`config.mk`:
```
export PLATFORM = ihp-sg13g2
export DESIGN_NAME = spi_master_arb
export DESIGN_NICKNAME = d
export VERILOG_FILES = /design/src/rtl/spi_master_arb.sv
export SDC_FILE = /design/constraint.sdc
export NUM_CORES = 1
export LEC_CHECK = 0
export ABC_AREA = 1
export BUFFER_PORTS_ARGS = -buffer_cell sg13g2_buf_2
export CORE_MARGIN = 17
export CORE_UTILIZATION = 30
export CTS_BUF_LIST = sg13g2_buf_2 sg13g2_buf_4 sg13g2_buf_8
export DETAILED_ROUTE_END_ITERATION = 8
export MAX_ROUTING_LAYER = Metal4
export SYNTH_ARGS = -nofsm -noshare
export SYNTH_HDL_FRONTEND = slang
export SYNTH_SLANG_ARGS = --single-unit
```
`constraint.sdc`:
```
create_clock -name PCLK -period 2.7 [get_ports PCLK]
set_clock_uncertainty 0.1 [all_clocks]
set_input_delay 0.54 -clock PCLK [delete_from_list [all_inputs] [get_ports PCLK]]
set_output_delay 0.54 -clock PCLK [all_outputs]
set_load 0.02 [all_outputs]
```
`src/rtl/spi_master_arb.sv`:
```
// Two-requester SPI master (mode 0, MSB first) with round-robin arbitration.
// One frame per grant: SETUP, 16 SCK half-periods, HOLD, then a GAP before re-arbitration.
module spi_master_arb #(
    parameter int unsigned CLK_DIV = 4
) (
    input  logic       PCLK,
    input  logic       PRESETn,
    input  logic       REQ0,
    input  logic       REQ1,
    input  logic [7:0] WDATA0,
    input  logic [7:0] WDATA1,
    output logic       DONE0,
    output logic       DONE1,
    output logic [7:0] RDATA,
    output logic [1:0] GNT,
    output logic       BUSY,
    output logic       SS,
    output logic       SCK,
    output logic       MOSI,
    input  logic       MISO
);

    typedef enum logic [2:0] {
        IDLE,
        SETUP,
        XFER,
        HOLD,
        GAP
    } state_t;

    localparam logic [7:0] HP_LAST = 8'(CLK_DIV - 1);

    state_t     state;
    logic [7:0] hp_cnt;
    logic [3:0] bit_cnt;
    logic [7:0] tx_sr;
    logic [7:0] rx_sr;
    logic       last_gnt1;
    logic       hp_done;
    logic       pick1;

    assign hp_done = (hp_cnt == HP_LAST);
    assign MOSI    = tx_sr[7];

    // Requester 1 wins when alone, or on a tie when requester 0 was served last.
    always_comb begin
        pick1 = REQ1 && (!REQ0 || !last_gnt1);
    end

    // NOTE: all state uses non-blocking assignments so every branch sees pre-edge values.
    always_ff @(posedge PCLK or negedge PRESETn) begin
        if (!PRESETn) begin
            state     <= IDLE;
            hp_cnt    <= 8'd0;
            bit_cnt   <= 4'd0;
            tx_sr     <= 8'd0;
            rx_sr     <= 8'd0;
            last_gnt1 <= 1'b1;
            GNT       <= 2'b00;
            BUSY      <= 1'b0;
            SS        <= 1'b1;
            SCK       <= 1'b0;
            RDATA     <= 8'd0;
            DONE0     <= 1'b0;
            DONE1     <= 1'b0;
        end else begin
            // NOTE: default-low here makes DONE a single-cycle pulse without extra clearing logic.
            DONE0 <= 1'b0;
            DONE1 <= 1'b0;
            case (state)
                IDLE: begin
                    if (REQ0 || REQ1) begin
                        state     <= SETUP;
                        BUSY      <= 1'b1;
                        SS        <= 1'b0;
                        hp_cnt    <= 8'd0;
                        bit_cnt   <= 4'd0;
                        last_gnt1 <= pick1;
                        GNT       <= pick1 ? 2'b10 : 2'b01;
                        tx_sr     <= pick1 ? WDATA1 : WDATA0;
                    end
                end
                SETUP: begin
                    if (hp_done) begin
                        hp_cnt <= 8'd0;
                        SCK    <= 1'b1;
                        rx_sr  <= {rx_sr[6:0], MISO};
                        state  <= XFER;
                    end else begin
                        hp_cnt <= hp_cnt + 8'd1;
                    end
                end
                XFER: begin
                    if (hp_done) begin
                        hp_cnt  <= 8'd0;
                        bit_cnt <= bit_cnt + 4'd1;
                        if (bit_cnt == 4'd15) begin
                            state <= HOLD;
                        end else if (SCK) begin
                            SCK <= 1'b0;
                            // The final falling edge leaves TX alone so MOSI holds the LSB.
                            if (bit_cnt != 4'd14) begin
                                tx_sr <= {tx_sr[6:0], 1'b0};
                            end
                        end else begin
                            SCK   <= 1'b1;
                            rx_sr <= {rx_sr[6:0], MISO};
                        end
                    end else begin
                        hp_cnt <= hp_cnt + 8'd1;
                    end
                end
                HOLD: begin
                    if (hp_done) begin
                        hp_cnt <= 8'd0;
                        SS     <= 1'b1;
                        RDATA  <= rx_sr;
                        DONE0  <= GNT[0];
                        DONE1  <= GNT[1];
                        GNT    <= 2'b00;
                        state  <= GAP;
                    end else begin
                        hp_cnt <= hp_cnt + 8'd1;
                    end
                end
                GAP: begin
                    if (hp_done) begin
                        hp_cnt <= 8'd0;
                        BUSY   <= 1'b0;
                        state  <= IDLE;
                    end else begin
                        hp_cnt <= hp_cnt + 8'd1;
                    end
                end
                default: begin
                    state <= IDLE;
                end
            endcase
        end
    end

endmodule

```
* Yosys cells after proc, flatten, opt, wreduce, memory -nomap -nowiden
Index checks and enable logic that the tools add are counted.
** Storage, ports and cells
- Register bits after elaboration :: 47
- Output and inout port bits :: 16
** Cells by class
- Add/subtract/negate cells :: 2
- Equality and inequality tests :: 17
- Muxes and demuxes :: 43
- Reductions and logical operators :: 22
** Operators by type and width (count)
- $mux 8 :: 12
- $pmux 8 s2 :: 3
- $ne 2x2->1 const B :: 10
- $mux 3 :: 6
- $pmux 3 s5 :: 1
- $reduce_and 6->1 :: 2
- $mux 1 :: 11
- $reduce_bool 2->1 :: 5
- $reduce_and 3->1 :: 3
- $add 8x1->8 const B :: 1
- $eq 8x2->1 const B :: 1
- $mux 4 :: 2
- $pmux 4 s2 :: 1
- $eq 3x2->1 const B :: 2
- $mux 2 :: 3
- $pmux 1 s2 :: 3
- $reduce_and 2->1 :: 3
- $reduce_and 5->1 :: 1
- $add 4x1->4 const B :: 1
- $eq 4x4->1 const B :: 1
- $ne 4x4->1 const B :: 1
- $pmux 2 s2 :: 1
- $reduce_and 4->1 :: 1
- $reduce_or 4->1 :: 1
- other kinds (6) :: 8

* Longest topological paths before layout
Gate-level depths: netlist (run 1).
- Depth in word-level cells :: 6
- Gate-level depth with buffers :: 10

* Worst setup path before layout (run 1)
OpenSTA, ideal clock, no wires.
- Path kind :: input to register
- From :: input port REQ1
- To :: register tx_sr[1]
- Library setup time :: 0.118 ns
- Data arrival time :: 1.048 ns
- Data required time :: 2.482 ns
- Slack :: 1.435 ns
- Stages on the path :: 8
- Buffers on the path :: 0
- Cells stage by stage :: inv_1 > a21oi_2 > inv_2 > nand2b_1 > nand3_1 > nand2_1 > nand3_1 > nand2_1
** Between the ends
- Cells in the longest elaborated chain, start to end :: 4
** RTL lines
- start: declaration :: line 9 : input logic REQ1,
- $logic_and 1x1->1 :: line 47 : pick1 = REQ1 && (!REQ0 || !last_gnt1);
- $mux 8 :: line 80 : tx_sr <= pick1 ? WDATA1 : WDATA0;
- $mux 8 :: line 72 : if (REQ0 || REQ1) begin
- $pmux 8 s2 :: line 70 : case (state)
- end signal: assignment :: line 80
- end signal: assignment :: line 103 : tx_sr <= {tx_sr[6:0], 1'b0};
- end: declaration :: line 36 : logic [7:0] tx_sr;
Parallel ways exist; a longest one is shown, timed or not. The select of a mux whose other input is x is not followed.
A chain may end at the register's enable or synchronous reset.

* Final worst setup path (run 1)
- From :: register state[2]
- To :: register tx_sr[4]
** Between the ends
- Cells in the longest elaborated chain, start to end :: 3
** RTL lines
- start: declaration :: line 33 : state_t state;
- start signal: assignment :: line 53 : state <= IDLE;
- start signal: assignment :: line 73 : state <= SETUP;
- start signal: assignment :: line 88 : state <= XFER;
- $eq 3x2->1 or $logic_not 3->1 (tied branches) :: line 70
- $ne 2x2->1 (no line) or $reduce_bool 2->1 (tied branches)
- $reduce_and 6->1 (no line)
Parallel ways exist; a longest one is shown, timed or not.

==> summary.md, run 1 <==
| Metric | Value |
|---|---|
| Die width | `155 um` |
| H-tree Lvls | `3` |
| Leakage | `593 nW` |
| Worst Tran Pin Value | `0.235 ns` |
| # setup viols final | `0` |
| Post-DP Area | `0.00472 mm2` |
| Netlist cell types | `26` |
| GRT Metal3 Usage | `0.0674` |
| Vias in the first global route | `2000` |
| Clock transition at the registers of the reported paths | `0.05 ns` |
| TritonCTS Buffers | `9` |
| Highest Clock Rate | `714 MHz` |
| Worst Path Arrival | `1.41 ns` |
| Routability cong. | `0.626` |
| Cells after Synth | `293` |
| Area delta synth->final | `11.0%` |
| R2R depth | `9` |
| Resized cells post-CTS | `0` |
| Fin crit period | `1.40 ns` |
| Worst-path fanout max | `8` |
| Die Ht | `155 um` |
| Setup ws final | `1.30 ns` |
| Largest net degree at the start of global routing | `9` |
| Type of destination of the critical path | `flop` |
| First-pass GRT wire length | `11.5 mm` |
| Placement row count | `31` |
| Hold_buf cts | `0` |
| Worst hold-check path type | `flop to flop` |
| DP HPWL | `5.61 mm` |
| Grt peak-use layer | `Metal2` |
| N_taps | `0` |
| Required @ worst endpoint | `2.71 ns` |
| Vias | `1926` |
| Yosys top cell area share | `0.527` |
| RSZ-0062 raised after global routing | `false` |
| R2r endpoint | `tx_sr[4]` |
| Final nets | `371` |
| Pwr dens | `484 mW/mm2` |
| Startpoint Class | `flop` |
| Vias per cell | `5.52` |
| Post-Syn Area per Cell | `14.9 um2` |
| Power consumption | `0.00235 W` |
| Max-fanout violation count | `0` |
| Peak supply drop | `6.58 mV` |
| Share of cells above drive strength 1 | `0.209` |
| Final core occ | `0.345` |
| Max Slew Vio Count | `0` |
| Worst Hold Depth | `2` |
| Total wire length | `7.18 mm` |
| Post-CTS Setup Inserts | `0` |
| Core area | `0.0141 mm2` |
| Hold_sp | `rx_sr[3]` |
| Setup CP Type | `flop to flop` |
| Worst-Skew Late Latency | `0.23 ns` |
| Drt initial violations | `75` |
| Netlist Area Pre-Place | `0.00437 mm2` |
| #FFs+latches synth | `47` |
| Flop-to-flop setup slack | `1.30 ns` |
| Sequential area share after synthesis | `0.527` |
| Setup TNS | `0 ns` |
| Clk sinks | `47` |
| I/O pins | `37` |
| Total gr overflow | `0` |
| Initial Utilization | `0.311` |
| Clk buf depth | `2` |
| Slew headroom | `0.906` |
| Pre-Repair DR Iteration Count | `4` |
| Clock Tree Root | `buf_4` |
| Final hold viol count | `0` |
| Die area | `0.0239 mm2` |
| Metal4 usage | `0` |
| Initial antenna violation count | `0` |
| Status | `finished clean` |
| Reg2Reg Launch Point | `state[2]` |
| Hold worst-path end | `rx_sr[3]` |
| Finished Cell Area | `0.00486 mm2` |
| Post-Place Setup Slack | `1.07 ns` |
| ANT cells | `0` |
| Gr usage total | `0.0577` |
| Synth warnings | `1` |
| Yosys top cell by area | `dfrbpq_1` |
| Wirelength per Cell | `20.6 um` |
| CTS tree | `built` |
| MaxCap Viol Count | `0` |
| Synth top area cells | `dfrbpq_1, nand2_1, o21ai_1` |
| Post-route DRC | `0` |
| Metal2 Resource Use GR | `0.103` |
| Antenna Nets Post-Route | `0` |
| Syn nets | `314` |
| PortBufs | `36` |
| Final Cycle Share | `0.519` |
==> cells in the mapped netlist <==
master	instances
buf_8	2
nand4_1	1
mux2_1	1
inv_2	4
nand2b_2	1
inv_1	29
nor2b_1	7
nor3_2	2
a21oi_2	2
nand2_2	8
nand2_1	78
nor3_1	4
nor2_2	8
inv_4	1
o21ai_1	24
and3_1	1
buf_2	1
nand3_1	20
nand2b_1	15
nor2_1	22
nand3b_1	1
dfrbpq_1	47
a21o_1	1
a22oi_1	2
buf_4	3
a21oi_1	8
==> final cells by class <==
| type | count | area [um2] |
|---|---|---|
| clock inverter | 1 | 5.44 |
| sequential | 47 | 2300 |
| multi-input combinational | 206 | 1770 |
| timing repair buffer | 52 | 446 |
| inverter | 34 | 198 |
| clock buffer | 9 | 131 |
| fill | 932 | 9210 |
==> report_power, final <==
| group | switching, W | internal (W) | total (W) |
|---|---|---|---|
| combinational | 0.000453 | 0.000259 | 0.000712 |
| sequential | 0.0000857 | 0.00127 | 0.00136 |
| clock | 0.000153 | 0.000124 | 0.000277 |
==> worst max-delay path by stage <==
stage,slack [ns],endpoint,start
detailed placement,1.07,tx_sr[1],REQ0
global route,1.16,tx_sr[3],state[2]
floorplan,1.43,tx_sr[1],REQ1
finish,1.30,tx_sr[4],state[2]
CTS,1.28,tx_sr[4],state[2]
global placement,1.12,tx_sr[7],REQ0
==> state kept, by name, summed over array words and instances (netlist names) <==
name / count
RDATA: 8
hp_cnt: 8
rx_sr: 8
tx_sr: 8
bit_cnt: 4
state: 3
GNT: 2
BUSY: 1
DONE0: 1
DONE1: 1
SCK: 1
SS: 1
last_gnt1: 1
==> kinds of logic (layout without fill, tap and decap cells) <==
kind of cell | count (synthesis) | in the layout | share of synthesized area
and+or+nand+nor | 168 | 168 | 0.320
muxes | 1 | 1 | 0.00415
buffers and inverters | 40 | 96 | 0.0681
AOI/OAI and AO/OA | 37 | 37 | 0.0809
DFF | 47 | 47 | 0.527
==> metrics by stage <==
step | std cells | hold slack, ns
floorplan | 293 | 0.166
global placement | 339 | 0.179
detailed placement | 339 | 0.182
CTS | 349 | 0.196
global route | 349 | 0.210
finish | 349 | 0.190
==> worst max-delay path: stages (launching register included) <==
cell	delay (ns)
dfrbpq_1	0.24
nor2_1	0.10
nand2_2	0.10
inv_2	0.08
nand2_1	0.11
nand2_2	0.10
buf_1	0.18
nand2_2	0.16
nand2_1	0.06
nand2_1	0.06
==> placed cells by master, fill, tap and decap left out, types with 9 or more instances in the layout <==
| cell | netlist | routed |
|---|---|---|
| nand2_1 | 78 | 78 |
| dfrbpq_1 | 47 | 47 |
| buf_2 | 1 | 38 |
| inv_1 | 29 | 30 |
| o21ai_1 | 24 | 24 |
| nor2_1 | 22 | 22 |
| nand3_1 | 20 | 20 |
| nand2b_1 | 15 | 15 |
| buf_1 | 0 | 14 |
| buf_4 | 3 | 9 |
==> per-layer routing <==
layer | wire length, um | vias to the layer above
Metal1 | - | 1074
Metal5 | 0 | -
Metal2 | 3890 | 830
Metal4 | 83 | 0
Metal3 | 3210 | 22
(Power assumes the default switching activity.)
==> run 2: changes to the inputs <==
Clock period 2.7 ns to 1.4 ns, I/O delays scaled along.
==> summary.md, run 2 (synthesized netlist as in run 1, its figures left out) <==
| Metric | Value |
|---|---|
| Clk buf depth | `2` |
| Flop-to-flop setup slack | `0.17 ns` |
| Total wire length | `7.48 mm` |
| Pwr dens | `934 mW/mm2` |
| Slew headroom | `0.905` |
| Final Cycle Share | `0.876` |
| Final nets | `375` |
| Most common cell after layout, fill and taps aside | `nand2_1` |
| MaxCap Viol Count | `0` |
| CP endpoint | `tx_sr[7]` |
| Antenna Nets Post-Route | `0` |
| R2r endpoint | `tx_sr[7]` |
| # setup viols final | `0` |
| Metal2 Routed Length | `4.01 mm` |
| Worst-Skew Late Latency | `0.23 ns` |
| Core area | `0.0141 mm2` |
| Die Ht | `155 um` |
| TritonCTS Buffers | `9` |
| Setup CP Type | `flop to flop` |
| Worst Path Arrival | `1.25 ns` |
| Leakage | `590 nW` |
| Wirelength per Cell | `21.2 um` |
| Clock transition at the registers of the reported paths | `0.05 ns` |
| Initial antenna violation count | `0` |
| DR WL Metal4 | `122 um` |
| Routability cong. | `0.628` |
| Commonest non-fill, non-tap cells in the layout | `nand2_1, dfrbpq_1, buf_2, inv_1, o21ai_1` |
| Post-route DRC | `0` |
| Worst-path fanout max | `8` |
| Resized cells post-CTS | `0` |
| Setup TNS | `0 ns` |
| Startpoint Class | `flop` |
| Die area | `0.0239 mm2` |
| Highest Clock Rate | `816 MHz` |
| Required @ worst endpoint | `1.42 ns` |
| Gr usage total | `0.0618` |
| ANT cells | `0` |
| WL Metal3 | `3.35 mm` |
| Initial Utilization | `0.311` |
| Max Slew Vio Count | `0` |
| Fin crit period | `1.23 ns` |
| Worst hold-check path type | `input port to flop` |
| Die width | `155 um` |
| Vias in the first global route | `2131` |
| Pre-Repair DR Iteration Count | `4` |
| Highest routing layer actually used | `Metal4` |
| R2R depth | `9` |
| Worst Tran Pin Value | `0.237 ns` |
| CTS tree | `built` |
| I/O pins | `37` |
| Final hold viol count | `0` |
| Final core occ | `0.348` |
| Post-CTS Setup Inserts | `0` |
| Vias | `1989` |
| DP HPWL | `5.90 mm` |
| Reg2Reg Launch Point | `hp_cnt[1]` |
| N_taps | `0` |
| Status | `finished clean` |
| Area delta synth->final | `11.8%` |
| Share of cells above drive strength 1 | `0.212` |
| Crit. Startpoint | `hp_cnt[1]` |
| H-tree Lvls | `3` |
| Clock Tree Root | `buf_4` |
| Vias per cell | `5.63` |
| Largest net degree at the start of global routing | `9` |
| PortBufs | `36` |
| Type of destination of the critical path | `flop` |
| First-pass GRT wire length | `12.4 mm` |
| Max-fanout violation count | `0` |
| Drt initial violations | `82` |
| RSZ-0062 raised after global routing | `false` |
| Total gr overflow | `0` |
| Placement row count | `31` |
| Clk sinks | `47` |
| Hold_buf cts | `0` |
| Peak supply drop | `9.46 mV` |
[run 2: changes by cell type in the layout (fill, tap and decap cells not counted), sizes merged]
cell  delta
buf      +4
[run 2: through the flow]
stage          hold slack (ns)  instances  setup WS [ns]  total power (W)  instance area, um2
5_1_grt                  0.126        353         0.0471          0.00487                4890
3_3_place_gp             0.178        343          0.112          0.00404                4750
6_report                 0.133        353          0.174          0.00457                4890
4_1_cts                  0.126        353          0.174          0.00460                4890
2_1_floorplan            0.166        293          0.361          0.00369                4370
3_5_place_dp             0.182        343         0.0900          0.00408                4750
[run 2: worst max-delay path, cell delays in order, from the launching register on]
cell and delay, ns:
dfrbpq_1 0.21, nand2_2 0.08, inv_4 0.04, nand2_2 0.04, nor2_2 0.12, nand2_1 0.12
nand2_2 0.10, buf_2 0.15, nand3_1 0.10, nand2_1 0.04
[run 2: area by class of cell]
class                           instances  area (um2)
Fill cell                             940        9170
Sequential cell                        47        2300
Multi-Input combinational cell        206        1770
Timing Repair Buffer                   56         479
Inverter                               34         198
Clock buffer                            9         131
Clock inverter                          1        5.44
[run 2: worst min path at each step]
| stage | from | end | slack (ns) | cells past startpoint |
|---|---|---|---|---|
| floorplan | tx_sr[0] | tx_sr[0] | 0.17 | 2 |
| global placement | rx_sr[3] | rx_sr[3] | 0.18 | 2 |
| detailed placement | rx_sr[5] | rx_sr[5] | 0.18 | 2 |
| CTS | MISO | rx_sr[0] | 0.13 | 3 |
| global route | MISO | rx_sr[0] | 0.13 | 3 |
| finish | MISO | rx_sr[0] | 0.13 | 3 |
[run 2: power breakdown]
part           switching, W  internal (W)
registers          0.000169       0.00246
logic              0.000893      0.000512
clock network      0.000295      0.000239
[run 2: routing by layer]
metal / vias up / track usage
Metal4: 0 / 0.000572
Metal5: - / -
Metal3: 33 / 0.0724
Metal1: 1084 / -
Metal2: 872 / 0.109
